File: src/rtl/rv_mc_sequencer.sv
// Multicycle RISC-V sequencer: PC, IR, variable-latency memory handshake with timeout,
// MMIO store routing, writeback selection, breakpoint/single-step and retired counter.
module rv_mc_sequencer #(
  parameter int                   WORD_SIZE = 32,
  parameter logic [WORD_SIZE-1:0] RESET_PC  = '0,
  parameter logic [WORD_SIZE-1:0] MMIO_BASE = WORD_SIZE'(32'h00020000),
  parameter int                   TIMEOUT   = 16,
  parameter int                   CNT_W     = 32
) (
  input  logic                 clk,
  input  logic                 rst,
  input  logic                 start,
  input  logic                 step_mode,
  input  logic                 step,
  input  logic                 break_en,
  input  logic [WORD_SIZE-1:0] break_addr,
  output logic                 mem_req,
  output logic [WORD_SIZE-1:0] mem_addr,
  output logic [1:0]           mem_we,
  output logic [WORD_SIZE-1:0] mem_wdata,
  input  logic                 mem_ack,
  input  logic                 mem_err,
  input  logic [WORD_SIZE-1:0] mem_rdata,
  output logic [WORD_SIZE-1:0] instr,
  input  logic                 decode_error,
  input  logic                 jump,
  input  logic                 jal_or_jalr,
  input  logic                 branch,
  input  logic                 branch_taken,
  input  logic                 mem_to_reg,
  input  logic [1:0]           mem_write_size,
  input  logic [2:0]           reg_load_size,
  input  logic [WORD_SIZE-1:0] imm,
  input  logic [WORD_SIZE-1:0] rv1,
  input  logic [WORD_SIZE-1:0] rv2,
  input  logic [WORD_SIZE-1:0] alu_out,
  output logic [WORD_SIZE-1:0] pc,
  output logic                 reg_we,
  output logic [WORD_SIZE-1:0] reg_wdata,
  output logic                 mmio_we,
  output logic [12:0]          mmio_addr,
  output logic [WORD_SIZE-1:0] mmio_data,
  output logic [3:0]           state,
  output logic [1:0]           err_code,
  output logic [CNT_W-1:0]     retired
);

  typedef enum logic [3:0] {
    S_IDLE       = 4'd0,
    S_FETCH      = 4'd1,
    S_WAIT_FETCH = 4'd2,
    S_EXECUTE    = 4'd3,
    S_MEM        = 4'd4,
    S_WRITEBACK  = 4'd5,
    S_PAUSE      = 4'd6,
    S_HALT       = 4'd7,
    S_ERROR      = 4'd15
  } state_t;

  localparam int WAIT_W = $clog2(TIMEOUT + 1);
  localparam logic [1:0] ERR_DEC = 2'd1;
  localparam logic [1:0] ERR_MEM = 2'd2;
  localparam logic [1:0] ERR_TMO = 2'd3;

  state_t               cur_st, nxt_st;
  logic [WAIT_W-1:0]    wait_cnt;
  logic [WORD_SIZE-1:0] ld_data;
  logic                 resume;
  logic                 trap, timed_out, is_halt, is_store, is_mmio, go_mem;
  logic [WORD_SIZE-1:0] ld_ext, wb_data, pc_next, jalr_tgt, pc_plus4;

  assign state     = cur_st;
  // resume masks the breakpoint for exactly the fetch that follows a step out of PAUSE
  assign trap      = break_en && (pc == break_addr) && !resume;
  assign timed_out = !mem_ack && (wait_cnt == WAIT_W'(TIMEOUT - 1));
  assign is_halt   = (instr[6:0] == 7'h7F);
  assign is_store  = !mem_to_reg && (mem_write_size != 2'd0);
  assign is_mmio   = is_store && (alu_out >= MMIO_BASE);
  assign go_mem    = mem_to_reg || (is_store && !is_mmio);
  assign pc_plus4  = pc + WORD_SIZE'(4);
  assign jalr_tgt  = rv1 + imm;

  always_comb begin
    ld_ext = ld_data;
    case (reg_load_size)
      3'b000:  ld_ext = {{(WORD_SIZE-8){ld_data[7]}}, ld_data[7:0]};
      3'b001:  ld_ext = {{(WORD_SIZE-16){ld_data[15]}}, ld_data[15:0]};
      3'b100:  ld_ext = {{(WORD_SIZE-8){1'b0}}, ld_data[7:0]};
      3'b101:  ld_ext = {{(WORD_SIZE-16){1'b0}}, ld_data[15:0]};
      default: ld_ext = ld_data;
    endcase
  end

  always_comb begin
    wb_data = alu_out;
    if (jump)            wb_data = pc_plus4;
    else if (mem_to_reg) wb_data = ld_ext;

    pc_next = pc_plus4;
    if (jump && jal_or_jalr)          pc_next = pc + imm;
    else if (jump)                    pc_next = {jalr_tgt[WORD_SIZE-1:1], 1'b0};
    else if (branch && branch_taken)  pc_next = pc + imm;
  end

  always_ff @(posedge clk or negedge rst) begin
    if (!rst) cur_st <= S_IDLE;
    else      cur_st <= nxt_st;
  end

  always_comb begin
    nxt_st = cur_st;
    case (cur_st)
      S_IDLE:       if (start) nxt_st = S_FETCH;
      S_FETCH:      nxt_st = trap ? S_PAUSE : S_WAIT_FETCH;
      S_WAIT_FETCH: begin
        if (mem_ack)        nxt_st = mem_err ? S_ERROR : S_EXECUTE;
        else if (timed_out) nxt_st = S_ERROR;
      end
      S_EXECUTE: begin
        if (is_halt)           nxt_st = S_HALT;
        else if (decode_error) nxt_st = S_ERROR;
        else if (go_mem)       nxt_st = S_MEM;
        else                   nxt_st = S_WRITEBACK;
      end
      S_MEM: begin
        if (mem_ack)        nxt_st = mem_err ? S_ERROR : S_WRITEBACK;
        else if (timed_out) nxt_st = S_ERROR;
      end
      S_WRITEBACK:  nxt_st = step_mode ? S_PAUSE : S_FETCH;
      S_PAUSE:      if (step) nxt_st = S_FETCH;
      default:      nxt_st = cur_st;
    endcase
  end

  always_ff @(posedge clk or negedge rst) begin
    if (!rst) begin
      pc        <= RESET_PC;
      instr     <= '0;
      reg_we    <= 1'b0;
      reg_wdata <= '0;
      mmio_we   <= 1'b0;
      mmio_addr <= '0;
      mmio_data <= '0;
      retired   <= '0;
      err_code  <= 2'd0;
      mem_req   <= 1'b0;
      mem_addr  <= '0;
      mem_we    <= 2'd0;
      mem_wdata <= '0;
      ld_data   <= '0;
      wait_cnt  <= '0;
      resume    <= 1'b0;
    end else begin
      reg_we  <= 1'b0;
      mmio_we <= 1'b0;
      case (cur_st)
        S_FETCH: begin
          resume <= 1'b0;
          if (!trap) begin
            mem_req  <= 1'b1;
            mem_addr <= pc;
            mem_we   <= 2'd0;
            wait_cnt <= '0;
          end
        end
        S_WAIT_FETCH, S_MEM: begin
          if (mem_ack) begin
            mem_req <= 1'b0;
            mem_we  <= 2'd0;
            if (mem_err)                 err_code <= ERR_MEM;
            else if (cur_st == S_MEM)    ld_data  <= mem_rdata;
            else                         instr    <= mem_rdata;
          end else if (timed_out) begin
            mem_req  <= 1'b0;
            mem_we   <= 2'd0;
            err_code <= ERR_TMO;
          end else begin
            wait_cnt <= wait_cnt + WAIT_W'(1);
          end
        end
        S_EXECUTE: begin
          if (!is_halt) begin
            if (decode_error) begin
              err_code <= ERR_DEC;
            end else if (go_mem) begin
              mem_req   <= 1'b1;
              mem_addr  <= alu_out;
              mem_we    <= mem_to_reg ? 2'd0 : mem_write_size;
              mem_wdata <= rv2;
              wait_cnt  <= '0;
            end else if (is_mmio) begin
              mmio_we   <= 1'b1;
              mmio_addr <= alu_out[12:0];
              mmio_data <= rv2;
            end
          end
        end
        S_WRITEBACK: begin
          reg_we    <= !is_store && !branch;
          reg_wdata <= wb_data;
          pc        <= pc_next;
          retired   <= retired + CNT_W'(1);
        end
        S_PAUSE: if (step) resume <= 1'b1;
        default: ;
      endcase
    end
  end

endmodule

File: config.mk
export PLATFORM = asap7
export DESIGN_NAME = rv_mc_sequencer
export DESIGN_NICKNAME = d
export VERILOG_FILES = /design/src/rtl/rv_mc_sequencer.sv
export SDC_FILE = /design/constraint.sdc
export NUM_CORES = 1
export LEC_CHECK = 0
export BUFFER_PORTS_ARGS = -buffer_cell BUFx2_ASAP7_75t_R
export CORE_MARGIN = 1
export CORE_UTILIZATION = 58
export CORNER = WC
export CTS_BUF_LIST = BUFx8_ASAP7_75t_R
export DETAILED_ROUTE_END_ITERATION = 16
export PLACE_DENSITY = 0.84
export SETUP_SLACK_MARGIN = 15.0
export SLEW_MARGIN = 20
export SYNTH_ARGS = -nofsm -noshare
export SYNTH_HDL_FRONTEND = slang
export SYNTH_SLANG_ARGS = --single-unit
export TNS_END_PERCENT = 30
File: constraint.sdc
# times in ps, capacitances in fF
create_clock -name clk -period 1000 [get_ports clk]
set_clock_uncertainty 5 [all_clocks]
set_input_delay 50 -clock clk [delete_from_list [all_inputs] [get_ports clk]]
set_output_delay 50 -clock clk [all_outputs]
set_load 1 [all_outputs]
# Yosys cells after proc, flatten, opt, wreduce, memory -nomap -nowiden
# Cells that the tools add are included.
totals:
  out_inout_bits: 248
  wordCells: 146
  register_bits: 286
  in_bits: 211
op_classes:
  n_addsub: 5
  n_eq_ne: 23
  magnitude_cmp: 1
  n_bitwise: 5
  n_reduce_logical: 35
  mux: 60
op_table:
  columns: ["operator", "count"]
  rows:
  - ["2-to-1 mux 32 bit", 9]
  - ["case mux 32 bit (4 select lines)", 1]
  - ["adder 32 bit", 2]
  - ["case mux 32 bit (2 select lines)", 1]
  - ["2-to-1 mux 4 bit", 9]
  - ["adder 32 x 1 -> 32 bit (second input constant)", 1]
  - ["adder 32 x 3 -> 32 bit (second input constant)", 1]
  - ["== test 32 bit", 1]
  - ["greater-or-equal comparator 32 x 18 -> 1 bit (second input constant)", 1]
  - ["2-to-1 mux 5 bit", 6]
  - ["case mux 4 bit (7 select lines)", 1]
  - ["2-to-1 mux 2 bit", 12]
  - ["inequality test 2 bit (second input constant)", 9]
  - ["case mux 5 bit (3 select lines)", 1]
  - ["AND reduction 5 bit", 3]
  - ["2-to-1 mux 1 bit", 14]
  - ["== test 4 x 3 -> 1 bit (second input constant)", 3]
  - ["AND reduction 4 bit", 3]
  - ["logical AND 1 bit", 9]
  - ["== test 4 x 2 -> 1 bit (second input constant)", 2]
  - ["nonzero test 2 bit", 4]
  - ["== test 7 bit (second input constant)", 1]
  - ["AND reduction 7 bit", 1]
  - ["nonzero test 7 bit", 1]
  - ["21 further kinds", 33]

# Logic depth before layout (Yosys ltp)
# Gate-level depths: netlist (run 1).
logic_depth:
  word_depth: 10
  depth_mapped: 15
  ltp_nobuf: 13

# Worst setup path before layout (run 1)
# OpenSTA, ideal clock, no wires.
synth_path:
  kind: "reg-to-reg"
  start: "register pc[3]"
  end: "register pc[27]"
  path_stages_with_launch: 13
  required_time_ps: 984.1
  setup_ps: 10.9
  path_slack_ps: 235.5
  t_arrival_ps: 748.6
  n_path_buf: 2
  cell_sequence: "DFFASRHQNx1 BUFx4f OR5x1 OR5x1 OR3x1 OR4x1 OR3x1 OR2x2 XNOR2x1 AO221x1 AO21x1 OA211x2 BUFx3"
synth_between:
  elab_chain_cells: 4
synth_lines:
  columns: ["element", "line_no", "text"]
  rows:
  - ["from (decl)", "37", "output logic [WORD_SIZE-1:0] pc,"]
  - ["from (signal assigned)", "201", "pc <= pc_next;"]
  - ["adder 32 x 3 -> 32 bit / adder 32 bit (equally long branches)", "80, 100, 102", null]
  - ["2-to-1 mux 32 bit", "102", "else if (branch && branch_taken) pc_next = pc + imm;"]
  - ["2-to-1 mux 32 bit", "101", "else if (jump) pc_next = {jalr_tgt[WORD_SIZE-1:1], 1'b0};"]
  - ["2-to-1 mux 32 bit (*)", "100", "if (jump && jal_or_jalr) pc_next = pc + imm;"]
# Mark *: on every way between the ends. The rest lies on a longest branch, timed or not.
# A chain may end at the register's enable or synchronous reset.

# Worst setup path after layout (run 1)
layout_path:
  start: "register cur_st[1], in the netlist state[1]"
  end: "register retired[31]"
layout_between:
  elab_chain_cells: 1
layout_lines:
  columns: ["element", "line_no", "text"]
  rows:
  - ["from (decl)", "65", "state_t cur_st, nxt_st;"]
  - ["from (signal assigned)", "107", "else cur_st <= nxt_st;"]
  - ["== test 4 x 3 -> 1 bit", "156", "case (cur_st)"]
  - ["to (signal assigned)", "202", "retired <= retired + CNT_W'(1);"]
  - ["to (decl)", "45", "output logic [CNT_W-1:0] retired"]
# Every way passes these cells.

==> metrics.cfg, run 1 <==
[run_status]
run_status = completed

[drt]
drcViolationCount = 0
drtIter0Drc = 736
avgRoutedWirePerCell_um = 2.69
wl_mm = 8.75
via_count = 25500
detail_route.first_pass.iterations = 5
drt.antenna.violating_nets = 0
drt-vias-per-instance = 7.82

[worst_setup_path]
sort_of_element_at_the_end_of_the_critical_path = flip-flop
crit_top_cell = OR4x1_ASAP7_75t_R
timing.critical_path.required_ps = 1079
worst-endpoint-arrival_ps = 919
timing.critical_path.fanout_max = 11
critical_path_cell_by_cell = INVx1, OR4x1, OR5x1, OR4x1, OR4x1, OR5x1, OR3x1, OR3x1, XNOR2x1
cp_slowest_cell = DFFASRHQNx1_ASAP7_75t_R
worst-setup-path-type = reg -> reg
worstSetupStartpointType = flip-flop
max_stage_delay_ps = 133

[pwr]
intPower_mw = 0.397
peakVddDrop_uv = 880
power_per_cell_area_mw_per_mm2 = 1560
power_switching_share_pct = 28.7
power.net_switching_mw = 0.162
p_clk_share_pct = 42.6
p_seq_share_pct = 36.0
p_leak_nw = 4210
power_frac_comb_pct = 21.5

[cts]
cts_tree = built
cts_setup_buffers = 0
clockRootBuffer = BUFx8_ASAP7_75t_R
htreeDepth = 2
holdBufCountCts = 190
cts_num_sinks = 286
worstSkewPairLatency_ps = 123
cts.clk_slew.worst_paths_ps = 21
clockBufferDepth = 3
cts-buffers-inserted = 38

[timing]
post-route-min-period_ps = 840
setup_viol_count_final = 0
timing.final.max_slew_violations = 0
tightestPinTransition_ps = 253
final_hold_viol_count = 0
holdWs_ps = 5.85
fin_tns_setup_ps = 0
grt_setup_unrepaired = no
post-route-period-util_pct = 84.0
max_clock_freq_ghz = 1.19
timing.slew.headroom_pct = 21.0

[flow_run]
cap_violations = 0

[global_routing]
via_count_of_the_first_global_routing_pass = 22900
m2_track_usage_gr_pct = 35.1
gr-usage-m4_pct = 6.52
grt_overflow = 0
maximum_number_of_pins_on_one_net_before_global_route_repair = 83
grt-busiest-layer = M3
gr-usage-all-layers_pct = 17.1
gr-usage-m3_pct = 36.8
grt_first_pass_wirelength_mm = 12.8

[synthesis]
avgSynthCellArea_um2 = 0.132
ffs_w_async_s_r_synth_pct = 100
proportion_of_synthesized_chip_area_in_sequential_cells_pct = 37.1
cell_count_after_synthesis = 2205
syn-cell-area_um2 = 292
synth.lib_cells_used.distinct = 40
yosysWarnings = 1
synth_seq_cells = 286
yosys_most_used_dff = DFFASRHQNx1_ASAP7_75t_R

[floorplan]
fp.dieArea_um2 = 597
floorplan.die.width_um = 24.4
num_io_pins = 459
design.core.area_um2 = 496
floorplan.initialDensity_pct = 58.9
rows = 82
die_y_um = 24.4

[cells_and_area]
layout.core_utilization_pct = 72.7
antenna_cells_inserted = 0
finalNonFillerCells = 3255
drive_gt1_share_pct = 41.9
final_nets = 3276
syn_to_final_growth_pct = 23.4

[place]
port_buffers = 458
dp.cells = 2988
detailed_place_hpwl_mm = 6.54
gpl.final_weighted_congestion = 0.623

[min_path]
min_path_type = in -> reg

[layer usage]
| metal | part of all wire, % | routed length [µm] | vias up |
|---|---|---|---|
| M1 | - | - | 8875 |
| M2 | 28 | 2490 | 13600 |
| M3 | 50 | 4380 | 2550 |
| M4 | 16 | 1430 | 400 |
| M5 | 5.2 | 454 | 2 |
| M6 | 0 | 0 | 0 |
| M7 | 0 | 0 | - |
[path summary, 6_finish.rpt]
| path | slack (ps) | cells after the start | from | to |
|---|---|---|---|---|
| max | 160 | 9 | state[1]$_DFFE_PN0P_ | retired[31]$_DFFE_PN0P_ |
| min | 6 | 4 | mem_write_size[0] | mem_we[0]$_DFFE_PN0P_ |
| max reg2reg | 160 | 9 | state[1]$_DFFE_PN0P_ | retired[31]$_DFFE_PN0P_ |
| min reg2reg | 80 | 1 | mem_addr[10]$_DFFE_PN0P_ | mem_addr[10]$_DFFE_PN0P_ |
| max in group asynchronous | 812 | 7 | rst | reg_wdata[28]$_DFFE_PN0P_ |
| min in group asynchronous | 20 | 5 | rst | pc[0]$_DFFE_PN0P_ |
[critical path: cells and delay by family (launching register included)]
family,cells,cell delay (ps)
buf+inv,1,74
flops,1,133
simple gates,7,561
xor+xnor,1,25
[synth_stat cells (29+ instances only)]
master | number | share of area [%]
MAJx2_ASAP7_75t_R | 45 | 2.0
OA21x2_ASAP7_75t_R | 63 | 2.2
AND2x2_ASAP7_75t_R | 121 | 3.6
DFFASRHQNx1_ASAP7_75t_R | 286 | 37
NOR2x1_ASAP7_75t_R | 168 | 5.0
OR4x1_ASAP7_75t_R | 32 | 1.1
OR3x1_ASAP7_75t_R | 35 | 1.0
AO221x1_ASAP7_75t_R | 41 | 2.0
AND3x1_ASAP7_75t_R | 52 | 1.6
NAND2x1_ASAP7_75t_R | 93 | 2.8
XOR2x2_ASAP7_75t_R | 82 | 4.5
XNOR2x2_ASAP7_75t_R | 96 | 5.3
AOI21x1_ASAP7_75t_R | 44 | 1.8
OA211x2_ASAP7_75t_R | 100 | 4.0
INVx1_ASAP7_75t_R | 299 | 4.5
BUFx2_ASAP7_75t_R | 140 | 3.5
OR2x2_ASAP7_75t_R | 33 | 0.99
AO21x1_ASAP7_75t_R | 285 | 8.5
OAI21x1_ASAP7_75t_R | 48 | 1.9
AO22x1_ASAP7_75t_R | 29 | 1.3
[power groups by stage]
stage	clock network, mW	registers (mW)	logic [mW]
after floorplan	0	0.207	0.0759
after global placement	0	0.207	0.106
after detailed placement	0	0.207	0.107
after CTS	0.239	0.203	0.117
after global routing	0.249	0.202	0.125
final	0.240	0.202	0.121
[cell families after synthesis]
logic type	after synthesis	synth area share, %
AND/OR/NAND/NOR	584	18.2
flip-flops	286	37.1
buffers and inverters	444	8.13
XOR/XNOR	180	9.89
adder cells (fa/ha/maj)	47	2.16
other	1	0.0150
AO/OA/AOI/OAI	663	24.5
[layout by cell type, fill, tap and decap left out, types with 63 or more instances in the layout]
cell	n
BUFx2_ASAP7_75t_R	650
INVx1_ASAP7_75t_R	307
DFFASRHQNx1_ASAP7_75t_R	286
TIEHIx1_ASAP7_75t_R	286
AO21x1_ASAP7_75t_R	285
NOR2x1_ASAP7_75t_R	168
AND2x2_ASAP7_75t_R	121
OA211x2_ASAP7_75t_R	100
XNOR2x2_ASAP7_75t_R	96
NAND2x1_ASAP7_75t_R	93
XOR2x2_ASAP7_75t_R	82
OA21x2_ASAP7_75t_R	63
[registers in the layout, summed over array words and instances (netlist names), 4 cells and up]
name	cells
state	4
mem_wdata	32
ld_data	32
pc	32
wait_cnt	5
mmio_addr	13
mmio_data	32
instr	32
reg_wdata	32
mem_addr	32
retired	32
[through the flow]
step,worst slack (ps),power (mW),instance area [µm²]
3_3_place_gp,203,0.313,334
6_report,160,0.563,360
4_1_cts,176,0.559,359
3_5_place_dp,187,0.314,334
5_1_grt,146,0.577,360
2_1_floorplan,235,0.282,305
[final cells by class]
| class | instances | area [µm²] |
|---|---|---|
| fillers | 2305 | 136 |
| well taps | 164 | 4.78 |
| multi-input cells | 1474 | 160 |
| flip-flops and latches | 286 | 108 |
| repair buffers | 677 | 51.6 |
| inverters | 300 | 13.2 |
| tie cells | 286 | 12.5 |
| clock buffers | 51 | 8.92 |
| clock inverters | 17 | 1.27 |
No activity file was read; power rests on OpenSTA's default activity.
==> run 2: changes to the inputs <==
- ABC_AREA: default -> 1
- CORE_UTILIZATION: 58 -> 59
- clock period: 1000 -> 810 ps (I/O delays scaled with it)
==> metrics.cfg, run 2 <==
[worst_setup_path]
timing.critical_path.from = pc[7]$_DFFE_PN0P_  ; was state[1]$_DFFE_PN0P_
worst-setup-path-type = reg -> reg  ; unchanged
worst-endpoint-arrival_ps = 752  ; was 919 ps
timing.critical_path.required_ps = 895  ; was 1079 ps
rr_startpoint = pc[7]$_DFFE_PN0P_  ; was state[1]$_DFFE_PN0P_
sort_of_element_at_the_end_of_the_critical_path = flip-flop  ; unchanged
worstSetupStartpointType = flip-flop  ; unchanged
timing.critical_path.fanout_max = 10  ; was 11

[global_routing]
grt_overflow = 0  ; unchanged
grt_first_pass_wirelength_mm = 14.6  ; was 12.8 mm
via_count_of_the_first_global_routing_pass = 26600  ; was 22900
maximum_number_of_pins_on_one_net_before_global_route_repair = 80  ; was 83
gr-usage-all-layers_pct = 17.0  ; was 17.1%

[pwr]
power_per_cell_area_mw_per_mm2 = 1720  ; was 1560 mW/mm²
peakVddDrop_uv = 1090  ; was 880 µV
power_switching_share_pct = 33.5  ; was 28.7%
power_mw = 0.722  ; was 0.563 mW
power_frac_comb_pct = 26.6  ; was 21.5%
p_leak_nw = 4820  ; was 4210 nW
p_clk_share_pct = 38.5  ; was 42.6%
power.net_switching_mw = 0.242  ; was 0.162 mW
p_seq_share_pct = 34.9  ; was 36.0%
intPower_mw = 0.475  ; was 0.397 mW

[drt]
detail_route.first_pass.iterations = 4  ; was 5
route.top_layer_used = M6
wl_mm = 9.96  ; was 8.75 mm
via_count = 29200  ; was 25500
drt-vias-per-instance = 7.30  ; was 7.82
route.layer.m2.wl_mm = 2.93  ; was 2.49 mm
m3WireLength_mm = 4.86  ; was 4.38 mm
detailroute.wirelength.m4_mm = 1.70  ; was 1.43 mm
drtIter0Drc = 566  ; was 736
avgRoutedWirePerCell_um = 2.49  ; was 2.69 µm
drcViolationCount = 0  ; unchanged
drt.antenna.violating_nets = 0  ; unchanged

[timing]
timing.final.max_slew_violations = 0  ; unchanged
holdWs_ps = 5.59  ; was 5.85 ps
timing.slew.headroom_pct = 20.0  ; was 21.0%
final_hold_viol_count = 0  ; unchanged
max_clock_freq_ghz = 1.50  ; was 1.19 GHz
tightestPinTransition_ps = 256  ; was 253 ps
post-route-min-period_ps = 666  ; was 840 ps
setup_viol_count_final = 0  ; unchanged
post-route-period-util_pct = 82.2  ; was 84.0%
fin_tns_setup_ps = 0  ; unchanged
fin_ws_ps = 144  ; was 160 ps
grt_setup_unrepaired = no  ; unchanged

[synthesis]
ys_top_cells_by_area = DFFASRHQNx1_ASAP7_75t_R 31%, NOR2x1_ASAP7_75t_R 9.4%, AO21x1_ASAP7_75t_R 6.8%  ; was DFFASRHQNx1_ASAP7_75t_R 37%, AO21x1_ASAP7_75t_R 8.5%, XNOR2x2_ASAP7_75t_R 5.3%
synth_seq_cells = 286  ; unchanged
yosysWarnings = 1  ; unchanged
post_synth_most_frequent_cells = 446 x INVx1_ASAP7_75t_R, 372 x NOR2x1_ASAP7_75t_R, 286 x DFFASRHQNx1_ASAP7_75t_R  ; was 299 x INVx1_ASAP7_75t_R, 286 x DFFASRHQNx1_ASAP7_75t_R, 285 x AO21x1_ASAP7_75t_R
avgSynthCellArea_um2 = 0.124  ; was 0.132 µm²
synth.lib_cells_used.distinct = 48  ; was 40
yosys.area.top_type_share_pct = 31.4  ; was 37.1%
cell_count_after_synthesis = 2793  ; was 2205
proportion_of_synthesized_chip_area_in_sequential_cells_pct = 31.4  ; was 37.1%
syn-cell-area_um2 = 345  ; was 292 µm²
yosys_most_used_dff = DFFASRHQNx1_ASAP7_75t_R  ; unchanged
synthMostInstantiatedCell = INVx1_ASAP7_75t_R  ; unchanged
synth_top_cell_by_area = DFFASRHQNx1_ASAP7_75t_R  ; unchanged
ffs_w_async_s_r_synth_pct = 100  ; unchanged

[floorplan]
num_io_pins = 459  ; unchanged
rows = 89  ; was 82
fp.dieArea_um2 = 686  ; was 597 µm²
floorplan.die.width_um = 26.2  ; was 24.4 µm
floorplan.initialDensity_pct = 59.5  ; was 58.9%
design.core.area_um2 = 580  ; was 496 µm²
die_y_um = 26.2  ; was 24.4 µm

[cts]
worstSkewPairLatency_ps = 124  ; was 123 ps
clockBufferDepth = 3  ; unchanged
cts_tree = built  ; unchanged
cts_setup_buffers = 0  ; unchanged
holdBufCountCts = 303  ; was 190
htreeDepth = 2  ; unchanged
clockRootBuffer = BUFx8_ASAP7_75t_R  ; unchanged
cts-buffers-inserted = 38  ; unchanged
cts.clk_slew.worst_paths_ps = 24  ; was 21 ps
cts_num_sinks = 286  ; unchanged

[place]
place_ws_ps = 166  ; was 187 ps
gpl.final_weighted_congestion = 0.639  ; was 0.623
detailed_place_hpwl_mm = 7.43  ; was 6.54 mm
port_buffers = 458  ; unchanged

[cells_and_area]
layout_common_cells = 780 x BUFx2_ASAP7_75t_R, 456 x INVx1_ASAP7_75t_R, 372 x NOR2x1_ASAP7_75t_R  ; was 650 x BUFx2_ASAP7_75t_R, 307 x INVx1_ASAP7_75t_R, 286 x DFFASRHQNx1_ASAP7_75t_R, 286 x TIEHIx1_ASAP7_75t_R, 285 x AO21x1_ASAP7_75t_R
final_common_cell = BUFx2_ASAP7_75t_R  ; unchanged
syn_to_final_growth_pct = 21.7  ; was 23.4%
final_nets = 4005  ; was 3276
antenna_cells_inserted = 0  ; unchanged
drive_gt1_share_pct = 35.7  ; was 41.9%

[flow_run]
cap_violations = 0  ; unchanged

[min_path]
hold_path_startpoint = rv2[8]  ; was mem_write_size[0]
min_path_type = in -> reg  ; unchanged

[run_status]
run_status = completed  ; unchanged

## run 2: cell types whose count changed in the layout (fill, tap and decap cells not counted), moves of 60 or more
cell                 change
AOI21x1_ASAP7_75t_R     +98
BUFx2_ASAP7_75t_R      +130
INVx1_ASAP7_75t_R      +149
NAND2x1_ASAP7_75t_R    +153
NAND2x2_ASAP7_75t_R     +69
NOR2x1_ASAP7_75t_R     +204
OA211x2_ASAP7_75t_R     -98
OAI21x1_ASAP7_75t_R    +130
XNOR2x2_ASAP7_75t_R     -60
## run 2: cell type report
class / count / area (µm²)
clock buffer: 44 / 7.70
clock inverter: 21 / 1.44
fill: 2785 / 160
inverter: 488 / 22.4
multi-input combinational: 1886 / 202
sequential: 286 / 108
tap: 178 / 5.19
tie: 286 / 12.5
timing repair buffer: 806 / 60.4
## run 2: path summary, 6_finish.rpt
| kind | slack, ps | cells past startpoint | to |
|---|---|---|---|
| setup / recovery | 144 | 11 | pc[25]$_DFFE_PN0P_ |
| hold / removal | 6 | 4 | mem_wdata[8]$_DFFE_PN0P_ |
| setup reg to reg | 144 | 11 | pc[25]$_DFFE_PN0P_ |
| hold reg to reg | 78 | 1 | retired[28]$_DFFE_PN0P_ |
| max in group asynchronous | 661 | 5 | instr[17]$_DFFE_PN0P_ |
| min in group asynchronous | 16 | 5 | mmio_addr[3]$_DFFE_PN0P_ |
## run 2: power by group through the flow
stage	Sequential (mW)	Clock, mW	Combinational, mW
final	0.252	0.278	0.192
after global routing	0.252	0.290	0.199
after CTS	0.252	0.277	0.187
after detailed placement	0.258	0	0.171
after global placement	0.258	0	0.170
after floorplan	0.256	0	0.131
## run 2: worst max-delay path, cell delays in order, from the launching register on
cell	delay (ps)
DFFASRHQNx1_ASAP7_75t_R	158
NOR2x1_ASAP7_75t_R	51
NAND2x1_ASAP7_75t_R	44
NOR3x1_ASAP7_75t_R	58
NAND3x2_ASAP7_75t_R	58
NOR2x2_ASAP7_75t_R	53
NAND2x1_ASAP7_75t_R	47
AND2x2_ASAP7_75t_R	44
OAI21x1_ASAP7_75t_R	18
NAND3x1_ASAP7_75t_R	40
OAI21x1_ASAP7_75t_R	31
NAND2x2_ASAP7_75t_R	19
## run 2: metrics by stage
| stage | util, % | instances | cell area, µm² |
|---|---|---|---|
| final | 72.5 | 3995 | 420 |
| after global routing | 72.5 | 3995 | 420 |
| after CTS | 72.2 | 3982 | 419 |
| after detailed placement | 66.8 | 3614 | 387 |
| after global placement | 66.8 | 3614 | 387 |
| after floorplan | - | 3078 | 358 |
## run 2: kinds of logic (layout without fill, tap and decap cells)
logic type | after synthesis | count (layout) | share of synthesized area [%]
and+or+nand+nor | 969 | 969 | 27.7
AOI/OAI and AO/OA | 746 | 746 | 23.0
buffers and inverters | 620 | 1359 | 10.0
DFF | 286 | 286 | 31.4
xor gates and xnor gates | 159 | 159 | 7.41
adders and majority gates | 12 | 12 | 0.498
other | 1 | 286 | 0.0127
## run 2: metal layers
layer / up-vias / global-route usage (%)
M2: 15600 / 36.7
M6: 0 / 0
M7: - / 0
M4: 411 / 6.82
M1: 10500 / -
M5: 6 / 4.51
M3: 2685 / 35.3
==> run 3: changes to the inputs <==
- ABC_AREA: 1 -> 0
- CORE_UTILIZATION: 59 -> 58
- clock period: 810 -> 675 ps (I/O delays scaled with it)
==> metrics.cfg, run 3 (synthesis results as in run 1) <==
[run_status]
run_status = finished, violations left  ; was completed
failing_checks = negative setup slack

[global_routing]
grt_first_pass_wirelength_mm = 13.7  ; was 14.6 mm
grt_overflow = 0  ; unchanged
gr-usage-all-layers_pct = 18.4  ; was 17.0%
via_count_of_the_first_global_routing_pass = 24600  ; was 26600
maximum_number_of_pins_on_one_net_before_global_route_repair = 80  ; unchanged

[place]
dp.cells = 3083  ; was 3614
gpl.final_weighted_congestion = 0.638  ; was 0.639
post_dp_cell_area_um2 = 341  ; was 387 µm²
port_buffers = 458  ; unchanged
detailed_place_hpwl_mm = 6.78  ; was 7.43 mm

[cells_and_area]
design_area_um2 = 377  ; was 420 µm²
syn_to_final_growth_pct = 29.1  ; was 21.7%
layout_common_cells = 891 x BUFx2_ASAP7_75t_R, 305 x INVx1_ASAP7_75t_R, 286 x DFFASRHQNx1_ASAP7_75t_R, 286 x TIEHIx1_ASAP7_75t_R, 283 x AO21x1_ASAP7_75t_R  ; was 780 x BUFx2_ASAP7_75t_R, 456 x INVx1_ASAP7_75t_R, 372 x NOR2x1_ASAP7_75t_R
final_common_cell = BUFx2_ASAP7_75t_R  ; unchanged
finalNonFillerCells = 3499  ; was 3995
seqCellArea_um2 = 108  ; unchanged
antenna_cells_inserted = 0  ; unchanged
multiInputGateArea_um2 = 160  ; was 202 µm²
final_nets = 3522  ; was 4005
drive_gt1_share_pct = 46.3  ; was 35.7%
fillerInstances = 2114  ; was 2785

[floorplan]
floorplan.die.width_um = 24.4  ; was 26.2 µm
num_io_pins = 459  ; unchanged
floorplan.initialDensity_pct = 58.9  ; was 59.5%
fp.dieArea_um2 = 597  ; was 686 µm²
design.core.area_um2 = 496  ; was 580 µm²
die_y_um = 24.4  ; was 26.2 µm
rows = 82  ; was 89

[min_path]
min_path_type = in -> reg  ; unchanged
hold_path_startpoint = alu_out[18]  ; was rv2[8]
whs_endpoint = mem_addr[18]$_DFFE_PN0P_  ; was mem_wdata[8]$_DFFE_PN0P_
worst_hold_path.num_cells = 5  ; was 4

[worst_setup_path]
sort_of_element_at_the_end_of_the_critical_path = flip-flop  ; unchanged
ff2ff_path_depth = 10  ; was 11
timing.critical_path.required_ps = 776  ; was 895 ps
flop_to_flop_setup_slack_ps = -7  ; was 144 ps
worst-setup-path-type = reg -> reg  ; unchanged
worstSetupStartpointType = flip-flop  ; unchanged
timing.critical_path.fanout_max = 3  ; was 10
worst-endpoint-arrival_ps = 783  ; was 752 ps
worstReg2RegEnd = pc[27]$_DFFE_PN0P_  ; was pc[25]$_DFFE_PN0P_
rr_startpoint = pc[6]$_DFFE_PN0P_  ; was pc[7]$_DFFE_PN0P_

[drt]
wl_mm = 9.49  ; was 9.96 mm
m3WireLength_mm = 4.80  ; was 4.86 mm
drt-vias-per-instance = 7.74  ; was 7.30
drtIter0Drc = 847  ; was 566
drt.antenna.violating_nets = 0  ; unchanged
avgRoutedWirePerCell_um = 2.71  ; was 2.49 µm
via_count = 27100  ; was 29200
drcViolationCount = 0  ; unchanged
detail_route.first_pass.iterations = 7  ; was 4
route.layer.m2.wl_mm = 2.54  ; was 2.93 mm
detailroute.wirelength.m4_mm = 1.60  ; was 1.70 mm

[cts]
cts_tree = built  ; unchanged
worstSkewPairLatency_ps = 122  ; was 124 ps
clockRootBuffer = BUFx8_ASAP7_75t_R  ; unchanged
cts-buffers-inserted = 37  ; was 38
clockBufferDepth = 3  ; unchanged
cts_num_sinks = 286  ; unchanged
htreeDepth = 2  ; unchanged
cts.clk_slew.worst_paths_ps = 23  ; was 24 ps

[pwr]
peakVddDrop_uv = 1110  ; was 1090 µV
power_per_cell_area_mw_per_mm2 = 2170  ; was 1720 mW/mm²
power_mw = 0.817  ; was 0.722 mW
p_leak_nw = 4560  ; was 4820 nW

[timing]
grt_setup_unrepaired = yes  ; was no
post-route-period-util_pct = 101  ; was 82.2%
max_clock_freq_ghz = 1.47  ; was 1.50 GHz
timing.slew.headroom_pct = 25.9  ; was 20.0%
tightestPinTransition_ps = 237  ; was 256 ps
holdWs_ps = 4.42  ; was 5.59 ps
setup_viol_count_final = 2  ; was 0
final_hold_viol_count = 0  ; unchanged
fin_ws_ps = -6.77  ; was 144 ps
timing.final.max_slew_violations = 0  ; unchanged
post-route-min-period_ps = 682  ; was 666 ps

[flow_run]
cap_violations = 0  ; unchanged

run 3: cell count changes in the layout (fill, tap and decap cells not counted), moves of 38 or more:
cell,delta
BUFx2_ASAP7_75t_R,+111
OA211x2_ASAP7_75t_R,+98
AOI21x1_ASAP7_75t_R,-98
NAND3x1_ASAP7_75t_R,-56
NAND2x2_ASAP7_75t_R,-69
NAND2x1_ASAP7_75t_R,-153
OAI21x1_ASAP7_75t_R,-130
NOR2x1_ASAP7_75t_R,-204
INVx1_ASAP7_75t_R,-151
AO221x1_ASAP7_75t_R,+38
XNOR2x2_ASAP7_75t_R,+60
run 3: worst max-delay path by stage:
| stage | depth (start not counted) | endpoint | startpoint | slack (ps) |
|---|---|---|---|---|
| after global placement | 10 | retired[30]$_DFFE_PN0P_ | retired[1]$_DFFE_PN0P_ | 7 |
| final | 10 | pc[27]$_DFFE_PN0P_ | pc[6]$_DFFE_PN0P_ | -7 |
| after CTS | 10 | pc[29]$_DFFE_PN0P_ | pc[6]$_DFFE_PN0P_ | 0.3 |
| after detailed placement | 9 | retired[22]$_DFFE_PN0P_ | retired[1]$_DFFE_PN0P_ | 1 |
| after floorplan | 11 | pc[27]$_DFFE_PN0P_ | pc[6]$_DFFE_PN0P_ | -70 |
| after global routing | 10 | retired[30]$_DFFE_PN0P_ | retired[1]$_DFFE_PN0P_ | -13 |
run 3: metrics by stage:
stage          util [%]  TNS, ps  setup slack (ps)
2_1_floorplan         -     -481             -70.2
3_3_place_gp       68.8        0              6.89
3_5_place_dp       68.8        0              1.24
4_1_cts            75.6        0             0.319
5_1_grt            76.0    -35.9             -13.2
6_report           76.0    -10.4             -6.77
run 3: area by class of cell:
| cell class | count | area share (%) |
|---|---|---|
| Clock buffer | 45 | 2.09 |
| Clock inverter | 20 | 0.309 |
| Inverter | 300 | 3.50 |
| Multi-Input combinational cell | 1474 | 42.4 |
| Sequential cell | 286 | 28.7 |
| Tap cell | 164 | 1.27 |
| Tie cell | 286 | 3.32 |
| Timing Repair Buffer | 924 | 18.4 |
run 3: timing repair:
action,4_1_cts,5_1_grt
setup buffers,2,10
endpoints found under the hold margin,252,4
pin swaps,6,30
setup endpoints to repair,12,40
hold buffers,331,4
run 3: worst max-delay path, stage by stage, from the launching register on:
cell	delay [ps]
DFFASRHQNx1_ASAP7_75t_R	92
OR5x1_ASAP7_75t_R	86
OR5x1_ASAP7_75t_R	78
OR3x1_ASAP7_75t_R	62
OR4x1_ASAP7_75t_R	71
OR3x1_ASAP7_75t_R	56
OR2x2_ASAP7_75t_R	43
XNOR2x1_ASAP7_75t_R	36
AO221x1_ASAP7_75t_R	50
AO21x1_ASAP7_75t_R	34
OA211x2_ASAP7_75t_R	54
run 3: routing by layer:
metal,up-vias,global-route usage [%],share of wire [%]
M1,9366,-,-
M2,14300,37.4,27
M3,2967,40.1,51
M4,461,6.18,17
M5,8,6.10,5.7
M6,2,0,0.042
M7,-,0,0.011
run 3: power by group:
group / internal, mW / switching (mW) / leakage, nW
Clock: 0.182 / 0.150 / 163
Combinational: 0.0891 / 0.0927 / 3640
Sequential: 0.298 / 0.000385 / 764
